<file path="src/rtl/ex_muldiv_unit_pkg.sv">
// rtl/ex_muldiv_unit_pkg.sv - shared encodings for the RV32M multiply/divide unit
// Purpose: funct3 operation codes, M-extension funct7, FSM state type and
//          operand-signedness helpers shared by the EX-stage mul/div unit.
package ex_muldiv_unit_pkg;

  localparam int DATA_WIDTH = 32;

  localparam logic [2:0] MD_MUL    = 3'b000;
  localparam logic [2:0] MD_MULH   = 3'b001;
  localparam logic [2:0] MD_MULHSU = 3'b010;
  localparam logic [2:0] MD_MULHU  = 3'b011;
  localparam logic [2:0] MD_DIV    = 3'b100;
  localparam logic [2:0] MD_DIVU   = 3'b101;
  localparam logic [2:0] MD_REM    = 3'b110;
  localparam logic [2:0] MD_REMU   = 3'b111;

  // funct7 that marks an OP-class instruction as M-extension (used by decode)
  localparam logic [6:0] MD_FUNCT7 = 7'b0000001;

  typedef enum logic [1:0] {
    MD_IDLE = 2'd0,
    MD_BUSY = 2'd1,
    MD_DONE = 2'd2
  } md_state_e;

  // rs1 is treated as signed for MULH, MULHSU, DIV and REM
  function automatic logic md_src1_signed(input logic [2:0] f);
    return (f == MD_MULH) || (f == MD_MULHSU) || (f == MD_DIV) || (f == MD_REM);
  endfunction

  // rs2 is treated as signed for MULH, DIV and REM
  function automatic logic md_src2_signed(input logic [2:0] f);
    return (f == MD_MULH) || (f == MD_DIV) || (f == MD_REM);
  endfunction

endpackage

</file>
<file path="src/rtl/muldiv_iter_core.sv">
// rtl/muldiv_iter_core.sv - one-bit-per-cycle shift-add / restoring-divide datapath
// Purpose: holds the product accumulator, partial remainder, operand B and the
//          iteration counter; advances one bit per i_step.
// Ports:   clk, rst      clock and synchronous active-high reset
//          i_load        capture magnitudes i_a/i_b, clear remainder and counter
//          i_step        perform one iteration (multiply or divide per i_div)
//          i_clear       clear the iteration counter (abort)
//          i_div         1 = restoring divide, 0 = shift-add multiply
//          o_acc         product (mul) / quotient in low half (div)
//          o_rem         remainder (div)
//          o_last        counter is on the final iteration
module muldiv_iter_core #(
  parameter int XLEN = 32
) (
  input  logic              clk,
  input  logic              rst,
  input  logic              i_load,
  input  logic              i_step,
  input  logic              i_clear,
  input  logic              i_div,
  input  logic [XLEN-1:0]   i_a,
  input  logic [XLEN-1:0]   i_b,
  output logic [2*XLEN-1:0] o_acc,
  output logic [XLEN-1:0]   o_rem,
  output logic              o_last
);

  localparam int CW = $clog2(XLEN);

  logic [2*XLEN-1:0] r_acc;
  logic [XLEN-1:0]   r_rem;
  logic [XLEN-1:0]   r_b;
  logic [CW-1:0]     r_count;

  logic [XLEN:0]     w_mul_sum;
  logic [XLEN:0]     w_rem_sh;
  logic              w_ge;
  logic [XLEN-1:0]   w_rem_sub;

  always_comb begin
    // multiply: add multiplicand into the upper half when the multiplier LSB is set,
    // keeping the carry so it shifts down into the accumulator
    w_mul_sum = {1'b0, r_acc[2*XLEN-1:XLEN]} + (r_acc[0] ? {1'b0, r_b} : {(XLEN+1){1'b0}});
    // divide: the dividend lives in r_acc low half and shifts out MSB-first
    w_rem_sh  = {r_rem, r_acc[XLEN-1]};
    w_ge      = (w_rem_sh >= {1'b0, r_b});
    // modulo-XLEN subtract is exact here because the true difference is below r_b
    w_rem_sub = w_rem_sh[XLEN-1:0] - r_b;
  end

  always_ff @(posedge clk) begin
    if (rst) begin
      r_acc   <= '0;
      r_rem   <= '0;
      r_b     <= '0;
      r_count <= '0;
    end else if (i_load) begin
      r_acc   <= {{XLEN{1'b0}}, i_a};
      r_rem   <= '0;
      r_b     <= i_b;
      r_count <= '0;
    end else if (i_clear) begin
      r_count <= '0;
    end else if (i_step) begin
      r_count <= r_count + 1'b1;
      if (i_div) begin
        r_rem <= w_ge ? w_rem_sub : w_rem_sh[XLEN-1:0];
        r_acc <= {{XLEN{1'b0}}, r_acc[XLEN-2:0], w_ge};
      end else begin
        r_acc <= {w_mul_sum, r_acc[XLEN-1:1]};
      end
    end
  end

  assign o_acc  = r_acc;
  assign o_rem  = r_rem;
  assign o_last = (r_count == {CW{1'b1}});

endmodule

</file>
<file path="src/rtl/ex_muldiv_unit.sv">
// rtl/ex_muldiv_unit.sv - iterative RV32M multiply/divide unit for the EX stage
// Purpose: FSM, operand conditioning, fast-path detection, sign fix and output mux.
// Ports:   clk, rst       clock and synchronous active-high reset
//          MD_Start       valid M-extension instruction in EX
//          MD_Funct3      operation select
//          MD_Src1/Src2   forwarded rs1/rs2
//          MD_Kill        abort current operation
//          MD_Hold        downstream stall; freezes DONE
//          MD_Stall       stall request to PC/IF/ID/EX
//          MD_Valid       MD_Result valid this cycle
//          MD_Result      rd write value
module ex_muldiv_unit
  import ex_muldiv_unit_pkg::*;
#(
  parameter int XLEN = DATA_WIDTH
) (
  input  logic            clk,
  input  logic            rst,
  input  logic            MD_Start,
  input  logic [2:0]      MD_Funct3,
  input  logic [XLEN-1:0] MD_Src1,
  input  logic [XLEN-1:0] MD_Src2,
  input  logic            MD_Kill,
  input  logic            MD_Hold,
  output logic            MD_Stall,
  output logic            MD_Valid,
  output logic [XLEN-1:0] MD_Result
);

  localparam logic [XLEN-1:0] MIN_NEG = {1'b1, {(XLEN-1){1'b0}}};

  md_state_e         r_state, w_next;
  logic [2:0]        r_funct3;
  logic              r_neg_res, r_neg_rem;
  logic              r_fast;
  logic [XLEN-1:0]   r_fast_val;
  logic [XLEN-1:0]   r_result;

  logic              w_accept;
  logic              w_src1_neg, w_src2_neg;
  logic [XLEN-1:0]   w_a_mag, w_b_mag;
  logic              w_div0, w_ovf, w_fast;
  logic [XLEN-1:0]   w_fast_val;
  logic [2*XLEN-1:0] w_acc, w_prod;
  logic [XLEN-1:0]   w_rem_mag, w_quot, w_rem, w_final;
  logic              w_last;

  // operand conditioning and fast-path detection on the accepted instruction
  always_comb begin
    w_src1_neg = md_src1_signed(MD_Funct3) & MD_Src1[XLEN-1];
    w_src2_neg = md_src2_signed(MD_Funct3) & MD_Src2[XLEN-1];
    w_a_mag    = w_src1_neg ? -MD_Src1 : MD_Src1;
    w_b_mag    = w_src2_neg ? -MD_Src2 : MD_Src2;
    w_div0     = MD_Funct3[2] & (MD_Src2 == '0);
    w_ovf      = ((MD_Funct3 == MD_DIV) || (MD_Funct3 == MD_REM)) &
                 (MD_Src1 == MIN_NEG) & (MD_Src2 == '1);
    w_fast     = w_div0 | w_ovf;
    // funct3[1] separates REM* from DIV*
    if (w_div0) w_fast_val = MD_Funct3[1] ? MD_Src1 : '1;
    else        w_fast_val = MD_Funct3[1] ? '0 : MIN_NEG;
  end

  assign w_accept = (r_state == MD_IDLE) & MD_Start & ~MD_Kill;
  assign MD_Stall = w_accept | (r_state == MD_BUSY);
  assign MD_Valid = (r_state == MD_DONE);

  always_comb begin
    w_next = r_state;
    case (r_state)
      MD_IDLE: if (w_accept) w_next = w_fast ? MD_DONE : MD_BUSY;
      MD_BUSY: if (w_last)   w_next = MD_DONE;
      MD_DONE: if (!MD_Hold) w_next = MD_IDLE;
      default: w_next = MD_IDLE;
    endcase
    if (MD_Kill) w_next = MD_IDLE;
  end

  always_ff @(posedge clk) begin
    if (rst) r_state <= MD_IDLE;
    else     r_state <= w_next;
  end

  always_ff @(posedge clk) begin
    if (rst) begin
      r_funct3   <= '0;
      r_neg_res  <= 1'b0;
      r_neg_rem  <= 1'b0;
      r_fast     <= 1'b0;
      r_fast_val <= '0;
    end else if (w_accept) begin
      r_funct3   <= MD_Funct3;
      r_neg_res  <= w_src1_neg ^ w_src2_neg;
      r_neg_rem  <= w_src1_neg;
      r_fast     <= w_fast;
      r_fast_val <= w_fast_val;
    end
  end

  muldiv_iter_core #(.XLEN(XLEN)) u_core (
    .clk     (clk),
    .rst     (rst),
    .i_load  (w_accept),
    .i_step  (r_state == MD_BUSY),
    .i_clear (MD_Kill),
    .i_div   (r_funct3[2]),
    .i_a     (w_a_mag),
    .i_b     (w_b_mag),
    .o_acc   (w_acc),
    .o_rem   (w_rem_mag),
    .o_last  (w_last)
  );

  // sign fix and result select; only meaningful while in DONE
  always_comb begin
    w_prod = r_neg_res ? -w_acc : w_acc;
    w_quot = r_neg_res ? -w_acc[XLEN-1:0] : w_acc[XLEN-1:0];
    w_rem  = r_neg_rem ? -w_rem_mag : w_rem_mag;
    case (r_funct3)
      MD_MUL:                      w_final = w_prod[XLEN-1:0];
      MD_MULH, MD_MULHSU, MD_MULHU: w_final = w_prod[2*XLEN-1:XLEN];
      MD_DIV, MD_DIVU:             w_final = w_quot;
      default:                     w_final = w_rem;
    endcase
    if (r_fast) w_final = r_fast_val;
  end

  // keep the last delivered value visible once DONE is left
  always_ff @(posedge clk) begin
    if (rst)                     r_result <= '0;
    else if (r_state == MD_DONE) r_result <= w_final;
  end

  assign MD_Result = MD_Valid ? w_final : r_result;

endmodule
</file>
<file path="config.mk">
export PLATFORM = ihp-sg13g2
export DESIGN_NAME = ex_muldiv_unit
export DESIGN_NICKNAME = d
export VERILOG_FILES = /design/src/rtl/ex_muldiv_unit_pkg.sv /design/src/rtl/muldiv_iter_core.sv /design/src/rtl/ex_muldiv_unit.sv
export SDC_FILE = /design/constraint.sdc
export NUM_CORES = 1
export LEC_CHECK = 0
export BUFFER_PORTS_ARGS = -buffer_cell sg13g2_buf_2
export CELL_PAD_IN_SITES_DETAIL_PLACEMENT = 1
export CELL_PAD_IN_SITES_GLOBAL_PLACEMENT = 1
export CORE_MARGIN = 25
export CORE_UTILIZATION = 40
export DETAILED_ROUTE_END_ITERATION = 10
export GPL_TIMING_DRIVEN = 1
export MAX_ROUTING_LAYER = Metal4
export PLACE_DENSITY = 0.74
export REMOVE_ABC_BUFFERS = 1
export SETUP_SLACK_MARGIN = 0.02
export SLEW_MARGIN = 20
export SYNTH_ARGS = -nofsm -noshare
export SYNTH_HDL_FRONTEND = slang
export SYNTH_SLANG_ARGS = --single-unit
</file>
<file path="constraint.sdc">
create_clock -name clk -period 8.1 [get_ports clk]
set_input_delay 0.81 -clock clk [delete_from_list [all_inputs] [get_ports clk]]
set_output_delay 0.81 -clock clk [all_outputs]
set_load 0.05 [all_outputs]
</file>
==> impl_metrics.env, run 1 <==
export IMPL_status="finished, final reports clean"
export IMPL_skew_ns=0.00827
export IMPL_syn_area_sq_um=33000
export IMPL_crit_fanout=7
export IMPL_cts_made_buffers=31
export IMPL_syn_avg_cell_area_sq_um=12.6
export IMPL_overflow=0
export IMPL_cts_resized=0
export IMPL_place_congestion=0.618
export IMPL_slowest_delay_ns=0.48
export IMPL_rsz0062_at_grt="no"
export IMPL_ys_seq_elements=205
export IMPL_max_slew_margin_rel=0.734
export IMPL_pwr_density_cell_nw_per_um2=76.2
export IMPL_grt_pass1_wl_mm=136
export IMPL_antenna_found_initial=0
export IMPL_maxCapViolations=0
export IMPL_synth_cell_types=35
export IMPL_area_growth_synth_to_final_pct=8.06
export IMPL_dpl_worst_slack_ns=3.77
export IMPL_antenna_left=0
export IMPL_portBuffers=105
export IMPL_via_per_inst=6.44
export IMPL_setup_tns_final_ns=0
export IMPL_htree_levels=2
export IMPL_wire_per_inst_um=32.0
export IMPL_yosys_area_top_type="dfrbpq_1"
export IMPL_seq_area_sq_um=10000
export IMPL_crit_required_ns=7.29
export IMPL_tapCellCount=0
export IMPL_worstSkewPairLatency_ns=0.27
export IMPL_core_rowCount=75
export IMPL_tightest_slew_ns=0.667
export IMPL_fanout_violations=0
export IMPL_period_needed_ns=4.24
export IMPL_synth_top_cells_by_area="dfrbpq_1 30%, xnor2_1 8.8%, o21ai_1 7.5%"
export IMPL_dpl_hpwl_mm=74.1
export IMPL_vias=18200
export IMPL_slowest_stage="nor4_1"
export IMPL_drt_first_pass_iters=5
export IMPL_first_iter_violations=1148
export IMPL_final_hold_violation_count=0
export IMPL_hold_path_class="flop to flop"
export IMPL_finalNonFillerCells=2830
export IMPL_drive_above_1_share=0.0576
export IMPL_die_w_um=337
export IMPL_worstPathArrival_ns=3.43
export IMPL_cts_hold_fix_buffers=0
export IMPL_peakVddDrop_mv=1.17
export IMPL_fillers=6062
export IMPL_die_h_um=337
export IMPL_cp_cell_sequence="or4_1 > nor4_2 > nand4_1 > nor4_1 > and3_1 > nand3_1 > or4_1 > or3_1 > o21ai_1 > xnor2_1 > a221oi_1 > nor2_1 > buf_2"
export IMPL_grt_pass1_vias=18700
export IMPL_drv_slew=0
export IMPL_synth_cells=2627
export IMPL_cp_start_kind="flop"
export IMPL_setup_viol=0
export IMPL_grt_util_all_layers=0.142
export IMPL_dieArea_sq_um=114000
export IMPL_cpMostUsedCell="or4_1"
export IMPL_fin_nets=2901
export IMPL_core_area_sq_um=81200
export IMPL_cts_tree="done"
export IMPL_worstSetupPathType="flop to primary output"
export IMPL_hold_worst_slack_ns=0.281
export IMPL_yosysMostFrequentCell="buf_1"
export IMPL_grt_max_degree=9
export IMPL_postCtsSetupBuffers=0
export IMPL_yosys_warnings=1
export IMPL_min_period_over_period=0.523
export IMPL_max_freq_ghz=0.236
export IMPL_place_inst=2796
export IMPL_diodes=0
export IMPL_final_util=0.440
export IMPL_clk_path_buf_depth=3
export IMPL_path_clk_slew_ns=0.03
export IMPL_ys_flop_type="dfrbpq_1"
export IMPL_cts_root_buf="buf_16"
export IMPL_multiInputGateArea_sq_um=19500
export IMPL_leakagePower_nw=2700
export IMPL_timing_final_ws_setup_ns=3.86
export IMPL_seq_area_frac_synth=0.304
export IMPL_initial_core_util=0.407
export IMPL_synthTopCellsByCount="317 x buf_1, 284 x nor2_1, 272 x o21ai_1"
export IMPL_synth_top_area_frac=0.304
export IMPL_drc=0
export IMPL_wl_mm=90.7
export IMPL_clock_sinks=205
export IMPL_ios=106
export IMPL_end_kind="primary output"
flip-flops by register name, summed over array words and instances, names as in the netlist:
name	cells
r_state	2
r_neg_rem	1
u_core.o_acc	64
u_core.r_count	5
u_core.o_rem	32
r_fast_val	32
r_result	32
r_funct3	3
r_neg_res	1
r_fast	1
u_core.r_b	32
layer usage:
layer   part of all wire  wire length, um  vias up  global-route usage
Metal3              0.44            39900      405               0.161
Metal2              0.53            47900     8726               0.256
Metal5                 0                0        -                   -
Metal4             0.032             2920        0             0.00222
Metal1                 -                -     9107                   -
cell families after synthesis:
family | Yosys count | share of synthesized area
AO/OA/AOI/OAI | 660 | 0.202
XOR/XNOR | 259 | 0.114
buffers and inverters | 466 | 0.105
flip-flops | 205 | 0.304
multiplexers | 21 | 0.0115
other | 1 | 0.000220
AND/OR/NAND/NOR | 1015 | 0.264
report_power, final:
part / switching (mW) / internal [mW]
Sequential: 0.0249 / 1.40
Clock: 0.335 / 0.602
Combinational: 0.229 / 0.125
Total: 0.589 / 2.13
critical path, delay by kind of cell (launching register included):
kind            cells  cell delay [ns]
flops               1             0.23
buf+inv             1             0.15
simple gates        9             2.30
compound gates      2             0.39
xor+xnor            1             0.09
through the flow:
stage,total power [mW],area [sq um]
after floorplan,1.66,31700
after global placement,1.77,34200
after detailed placement,1.79,34200
after CTS,2.72,35700
after global routing,2.80,35700
final,2.72,35700
final timing paths:
check	start	to	slack [ns]	cells past startpoint
worst min register to register	r_fast_val[3]$_SDFFE_PP0P_	r_fast_val[3]$_SDFFE_PP0P_	0.28	2
worst max-delay path	u_core.o_acc[1]$_SDFFE_PP0P_	MD_Result[30]	3.86	13
worst max register to register	u_core.o_acc[31]$_SDFFE_PP0P_	u_core.o_rem[2]$_SDFFE_PP0P_	4.23	15
worst min-delay path	r_fast_val[3]$_SDFFE_PP0P_	r_fast_val[3]$_SDFFE_PP0P_	0.28	2
final cells by class:
type,count,share of cell area
tie,205,0.0417
inverter,108,0.0165
timing repair buffer,323,0.0710
clock buffer,34,0.0426
sequential,205,0.281
multi-input combinational,1955,0.547
placed cells by master (no fill, tap or decap), types with 105 or more instances in the layout:
cell type / synthesis / final
dfrbpq_1: 205 / 205
nor2_1: 284 / 284
tiehi: 1 / 205
buf_1: 317 / 218
inv_1: 108 / 108
xnor2_1: 200 / 200
nand2_1: 239 / 239
buf_2: 24 / 105
o21ai_1: 272 / 272
a21oi_1: 195 / 195
No activity file was read; power rests on OpenSTA's default activity.
==> run 2: changes to the inputs <==
--- a/config.mk
+++ b/config.mk
@@ -5,6 +5,7 @@
 export SDC_FILE = /design/constraint.sdc
 export NUM_CORES = 1
 export LEC_CHECK = 0
+export ABC_AREA = 1
 export BUFFER_PORTS_ARGS = -buffer_cell sg13g2_buf_2
 export CELL_PAD_IN_SITES_DETAIL_PLACEMENT = 1
 export CELL_PAD_IN_SITES_GLOBAL_PLACEMENT = 1
@@ -13,7 +14,7 @@
 export DETAILED_ROUTE_END_ITERATION = 10
 export GPL_TIMING_DRIVEN = 1
 export MAX_ROUTING_LAYER = Metal4
-export PLACE_DENSITY = 0.74
+export PLACE_DENSITY = 0.78
 export REMOVE_ABC_BUFFERS = 1
 export SETUP_SLACK_MARGIN = 0.02
 export SLEW_MARGIN = 20
==> constraint.sdc (replaced) <==
create_clock -name clk -period 3.85 [get_ports clk]
set_input_delay 0.385 -clock clk [delete_from_list [all_inputs] [get_ports clk]]
set_output_delay 0.385 -clock clk [all_outputs]
set_load 0.05 [all_outputs]
==> impl_metrics.env, run 2 <==
export IMPL_final_cell_mix="453 x buf_1, 365 x nand2_1, 292 x o21ai_1, 260 x a21oi_1, 236 x inv_1"
export IMPL_crit_fanout=4
export IMPL_seq_area_frac_synth=0.337
export IMPL_grt_pass1_vias=20000
export IMPL_place_inst=2790
export IMPL_grt_util_all_layers=0.164
export IMPL_initial_core_util=0.408
export IMPL_switching_share=0.225
export IMPL_seqPwrFrac=0.527
export IMPL_ios=106
export IMPL_status="finished, violations left"
export IMPL_drt_first_pass_iters=5
export IMPL_wire_per_inst_um=30.5
export IMPL_pwr_share_clk=0.334
export IMPL_ys_flop_type="dfrbpq_1"
export IMPL_syn_area_sq_um=29800
export IMPL_antenna_found_initial=0
export IMPL_drive_above_1_share=0.125
export IMPL_dpl_hpwl_mm=66.7
export IMPL_grt_max_degree=9
export IMPL_slowest_stage="o21ai_1"
export IMPL_worstSkewPairLatency_ns=0.33
export IMPL_drc=0
export IMPL_max_freq_ghz=0.221
export IMPL_portBuffers=105
export IMPL_yosys_area_share_simple=0.317
export IMPL_muxShareOfSynthArea=0
export IMPL_vias=19900
export IMPL_pwr_density_cell_nw_per_um2=153
export IMPL_crit_required_ns=3.46
export IMPL_cp_start_kind="flop"
export IMPL_synth_top_area_frac=0.337
export IMPL_peakVddDrop_mv=3.80
export IMPL_min_period_over_period=1.17
export IMPL_cts_tree="done"
export IMPL_core_rowCount=71
export IMPL_first_iter_violations=1380
export IMPL_synth_cells=2494
export IMPL_timing_final_ws_setup_ns=-0.666
export IMPL_yosys_area_top_type="dfrbpq_1"
export IMPL_yosysMostFrequentCell="nand2_1"
export IMPL_place_congestion=0.616
export IMPL_via_per_inst=6.34
export IMPL_leakagePower_nw=2080
export IMPL_worstSetupPathType="flop to primary output"
export IMPL_final_common_cell="buf_1"
export IMPL_clock_sinks=205
export IMPL_htree_levels=2
export IMPL_yosys_warnings=1
export IMPL_worstPathArrival_ns=4.13
export IMPL_switching_power_mw=1.27
export IMPL_fanout_violations=0
export IMPL_hold_path_class="primary input to flop"
export IMPL_period_needed_ns=4.52
export IMPL_synth_compound_area_share=0.207
export IMPL_syn_avg_cell_area_sq_um=11.9
export IMPL_finalNonFillerCells=3141
export IMPL_tapCellCount=0
export IMPL_cts_root_buf="buf_8"
export IMPL_rsz0062_at_grt="yes"
export IMPL_synth_top_cells_by_area="dfrbpq_1 34%, nand2_1 10%, a21oi_1 9.0%"
export IMPL_dpl_worst_slack_ns=-0.187
export IMPL_end_kind="primary output"
export IMPL_synth_comb_area_leader="simple AND/OR/NAND/NOR gates"
export IMPL_die_w_um=323
export IMPL_ys_seq_elements=205
export IMPL_synth_xor_area_frac=0.0341
export IMPL_core_area_sq_um=73000
export IMPL_hold_worst_slack_ns=0.254
export IMPL_dieArea_sq_um=104000
export IMPL_area_growth_synth_to_final_pct=24.1
export IMPL_p_comb_frac=0.140
export IMPL_drv_slew=0
export IMPL_diodes=0
export IMPL_cts_made_buffers=31
export IMPL_fin_nets=3212
export IMPL_largest_register_ff_count=64
export IMPL_clk_path_buf_depth=3
export IMPL_cts_hold_fix_buffers=0
export IMPL_maxCapViolations=0
export IMPL_max_slew_margin_rel=0.782
export IMPL_path_clk_slew_ns=0.03
export IMPL_wl_mm=96.0
export IMPL_skew_ns=0.0127
export IMPL_antenna_left=0
export IMPL_violations="negative setup slack"
export IMPL_setup_viol=39
export IMPL_overflow=0
export IMPL_slowest_delay_ns=0.27
export IMPL_p_int_mw=4.39
export IMPL_die_h_um=323
export IMPL_final_hold_violation_count=0
export IMPL_grt_pass1_wl_mm=146
export IMPL_synth_cell_types=35
export IMPL_synthTopCellsByCount="414 x nand2_1, 297 x a21oi_1, 292 x o21ai_1"
export IMPL_tightest_slew_ns=0.546
-- run 2: cell count changes after synthesis, sizes merged, moves of 53 or more --
cell,delta
xnor2,-136
buf,-149
and2,-57
xor2,-53
a22oi,-74
a21oi,+90
nand3b,+53
nor2,-78
nand3,+137
nand2,+193
inv,+146
-- run 2: layer usage --
| layer | vias up | track usage | routed length (um) |
|---|---|---|---|
| Metal2 | 9424 | 0.312 | 51400 |
| Metal1 | 9541 | - | - |
| Metal3 | 935 | 0.161 | 36600 |
| Metal4 | 0 | 0.0196 | 7940 |
| Metal5 | - | - | 0 |
-- run 2: final timing paths --
kind | cells after the start | end | slack, ns | from
setup / recovery | 34 | MD_Result[18] | -0.67 | u_core.o_acc[3]$_SDFFE_PP0P_
hold / removal | 3 | r_funct3[2]$_SDFFE_PP0P_ | 0.25 | MD_Funct3[2]
setup reg to reg | 42 | r_result[25]$_SDFF_PP0_ | -0.47 | u_core.o_acc[3]$_SDFFE_PP0P_
hold reg to reg | 2 | r_fast_val[28]$_SDFFE_PP0P_ | 0.30 | r_fast_val[28]$_SDFFE_PP0P_
-- run 2: power groups by stage --
stage / sequential [mW] / clock [mW] / combinational (mW)
3_3_place_gp: 3.01 / 0 / 0.598
2_1_floorplan: 3.00 / 0 / 0.381
4_1_cts: 2.98 / 1.88 / 0.736
5_1_grt: 2.99 / 1.97 / 0.879
6_report: 2.99 / 1.89 / 0.791
3_5_place_dp: 3.01 / 0 / 0.619
-- run 2: kinds of logic after synthesis --
family,Yosys count
AOI/OAI and AO/OA,650
xor gates and xnor gates,70
buffers and inverters,463
DFF,205
other,1
and+or+nand+nor,1105
-- run 2: critical path, delay by kind of cell, from the launching register on --
family	cells	cell delay (ns)
compound gates	1	0.27
buf+inv	11	1.00
xor+xnor	1	0.07
flops	1	0.20
simple gates	21	2.28
-- run 2: timing repair --
item / CTS / global route
gates resized for setup: 104 / 155
cloned: 0 / 0
pin swaps: 38 / 68
setup buffers: 397 / 122
setup endpoints to repair: 24 / 133
-- run 2: final cells by class --
| cell class | count | area [sq um] |
|---|---|---|
| Timing Repair Buffer | 618 | 5450 |
| Fill cell | 5604 | 36100 |
| Clock buffer | 34 | 1410 |
| Tie cell | 205 | 1490 |
| Multi-Input combinational cell | 1825 | 17100 |
| Inverter | 254 | 1430 |
| Sequential cell | 205 | 10100 |
-- run 2: metrics by stage --
stage,setup TNS [ns],power (mW),instance area [sq um],utilization
2_1_floorplan,-58.04,3.38,29600,-
3_3_place_gp,-0.0659,3.60,32000,0.438
3_5_place_dp,-1.04,3.63,32000,0.438
4_1_cts,-3.68,5.60,36700,0.503
5_1_grt,-26.57,5.84,36900,0.506
6_report,-14.51,5.67,36900,0.506
==> run 3: changes to the inputs <==
--- a/config.mk
+++ b/config.mk
@@ -5,8 +5,8 @@
 export SDC_FILE = /design/constraint.sdc
 export NUM_CORES = 1
 export LEC_CHECK = 0
-export ABC_AREA = 1
 export BUFFER_PORTS_ARGS = -buffer_cell sg13g2_buf_2
+export CAP_MARGIN = 30
 export CELL_PAD_IN_SITES_DETAIL_PLACEMENT = 1
 export CELL_PAD_IN_SITES_GLOBAL_PLACEMENT = 1
 export CORE_MARGIN = 25
@@ -14,7 +14,7 @@
 export DETAILED_ROUTE_END_ITERATION = 10
 export GPL_TIMING_DRIVEN = 1
 export MAX_ROUTING_LAYER = Metal4
-export PLACE_DENSITY = 0.78
+export PLACE_DENSITY = 0.77
 export REMOVE_ABC_BUFFERS = 1
 export SETUP_SLACK_MARGIN = 0.02
 export SLEW_MARGIN = 20
==> impl_metrics.env, run 3 (synthesis gave the netlist of run 1 again) <==
export IMPL_final_common_cell="nor2_1"
export IMPL_crit_buf_inv=3
export IMPL_crit_fanout=7
export IMPL_largest_register_ff_count=64
export IMPL_fanout_violations=0
export IMPL_place_inst=2808
export IMPL_setup_tns_final_ns=0
export IMPL_core_rowCount=75
export IMPL_grt_max_degree=9
export IMPL_die_h_um=337
export IMPL_drv_slew=0
export IMPL_core_area_sq_um=81200
export IMPL_die_w_um=337
export IMPL_max_freq_ghz=0.284
export IMPL_fin_area_sq_um=35800
export IMPL_grt_pass1_vias=18800
export IMPL_period_needed_ns=3.53
export IMPL_grt_pass1_wl_mm=137
export IMPL_path_clk_slew_ns=0.03
export IMPL_vias=18400
export IMPL_diodes=0
export IMPL_area_growth_synth_to_final_pct=8.47
export IMPL_slowest_delay_ns=0.29
export IMPL_final_cell_mix="284 x nor2_1, 272 x o21ai_1, 239 x nand2_1, 226 x buf_1"
export IMPL_grt_util_all_layers=0.142
export IMPL_portBuffers=105
export IMPL_cts_root_buf="buf_16"
export IMPL_skew_ns=0.00964
export IMPL_via_per_inst=6.46
export IMPL_fillers=6073
export IMPL_wl_mm=90.9
export IMPL_min_period_over_period=0.916
export IMPL_htree_levels=2
export IMPL_drc=0
export IMPL_tightest_slew_ns=0.691
export IMPL_overflow=0
export IMPL_drive_above_1_share=0.0601
export IMPL_end_kind="primary output"
export IMPL_critPathTopFamily="simple AND/OR/NAND/NOR gates"
export IMPL_tapCellCount=0
export IMPL_cp_cell_sequence="or4_1 > nor4_2 > nand4_1 > buf_2 > nor4_1 > buf_1 > and3_1 > nand3_1 > or4_1 > or3_1 > nor3_1 > nor2_1 > xnor2_1 > or3_1 > nand2_1 > buf_2"
export IMPL_cts_hold_fix_buffers=0
export IMPL_slowest_stage="or4_1"
export IMPL_worstPathArrival_ns=3.14
export IMPL_initial_core_util=0.407
export IMPL_fin_nets=2917
export IMPL_antenna_left=0
export IMPL_crit_required_ns=3.46
export IMPL_rsz0062_at_grt="no"
export IMPL_cp_start_kind="flop"
export IMPL_finalNonFillerCells=2846
export IMPL_drt_first_pass_iters=5
export IMPL_placed_cell_area_sq_um=34300
export IMPL_seq_area_sq_um=10000
export IMPL_wire_per_inst_um=31.9
export IMPL_cts_tree="done"
export IMPL_first_iter_violations=1229
export IMPL_max_slew_margin_rel=0.724
export IMPL_cts_resized=0
export IMPL_ios=106
export IMPL_clk_path_buf_depth=3
export IMPL_multiInputGateArea_sq_um=19500
export IMPL_pwr_density_cell_nw_per_um2=160
export IMPL_final_util=0.441
export IMPL_setup_viol=0
export IMPL_worstSetupPathType="flop to primary output"
export IMPL_maxCapViolations=0
export IMPL_cts_made_buffers=31
export IMPL_dpl_hpwl_mm=74.5
export IMPL_p_total_mw=5.73
export IMPL_worstSkewPairLatency_ns=0.26
export IMPL_clock_sinks=205
export IMPL_leakagePower_nw=2690
export IMPL_place_congestion=0.614
export IMPL_final_hold_violation_count=0
export IMPL_status="finished, final reports clean"
export IMPL_dieArea_sq_um=114000
export IMPL_peakVddDrop_mv=8.93
export IMPL_postCtsSetupBuffers=0
export IMPL_hold_path_class="primary input to flop"
export IMPL_antenna_found_initial=0
==> run 3: cell count changes in the layout (fill, tap and decap cells not counted), sizes merged, moves of 36 or more <==
cell,delta
nor2b,+36
nand2,-193
xor2,+53
inv,-146
buf,-279
nand3,-137
and2,+57
nor2,+78
nand3b,-53
xnor2,+136
a21oi,-90
a22oi,+74
or2,+45
==> run 3: per-layer routing <==
| metal | wire length [um] | track usage | vias up |
|---|---|---|---|
| Metal5 | 0 | - | - |
| Metal3 | 39900 | 0.162 | 494 |
| Metal2 | 47200 | 0.255 | 8733 |
| Metal4 | 3750 | 0.00402 | 0 |
| Metal1 | - | - | 9144 |
==> run 3: metrics by stage <==
step	hold slack [ns]	setup slack, ns
after global routing	0.238	0.0252
after floorplan	0.260	-0.180
after detailed placement	0.280	0.178
after global placement	0.271	0.300
final	0.280	0.324
after CTS	0.238	0.186
==> run 3: where the power goes <==
part,internal (mW),switching (mW)
Sequential,2.95,0.0496
Combinational,0.267,0.487
Clock,1.27,0.710
Total,4.49,1.25
==> run 3: final timing paths <==
kind / startpoint / endpoint / slack [ns] / depth (start not counted)
hold / removal: rst / r_result[16]$_SDFF_PP0_ / 0.28 / 2
hold reg to reg: r_fast_val[1]$_SDFFE_PP0P_ / r_fast_val[1]$_SDFFE_PP0P_ / 0.29 / 2
setup reg to reg: u_core.o_rem[0]$_SDFFE_PP0P_ / u_core.o_rem[4]$_SDFFE_PP0P_ / 0.47 / 16
setup / recovery: u_core.o_acc[1]$_SDFFE_PP0P_ / MD_Result[31] / 0.32 / 16
==> run 3: area by class of cell <==
| cell class | instances | share of cell area |
|---|---|---|
| Multi-Input combinational cell | 1955 | 0.545 |
| Inverter | 108 | 0.0164 |
| Tie cell | 205 | 0.0415 |
| Sequential cell | 205 | 0.280 |
| Timing Repair Buffer | 339 | 0.0745 |
| Clock buffer | 34 | 0.0424 |
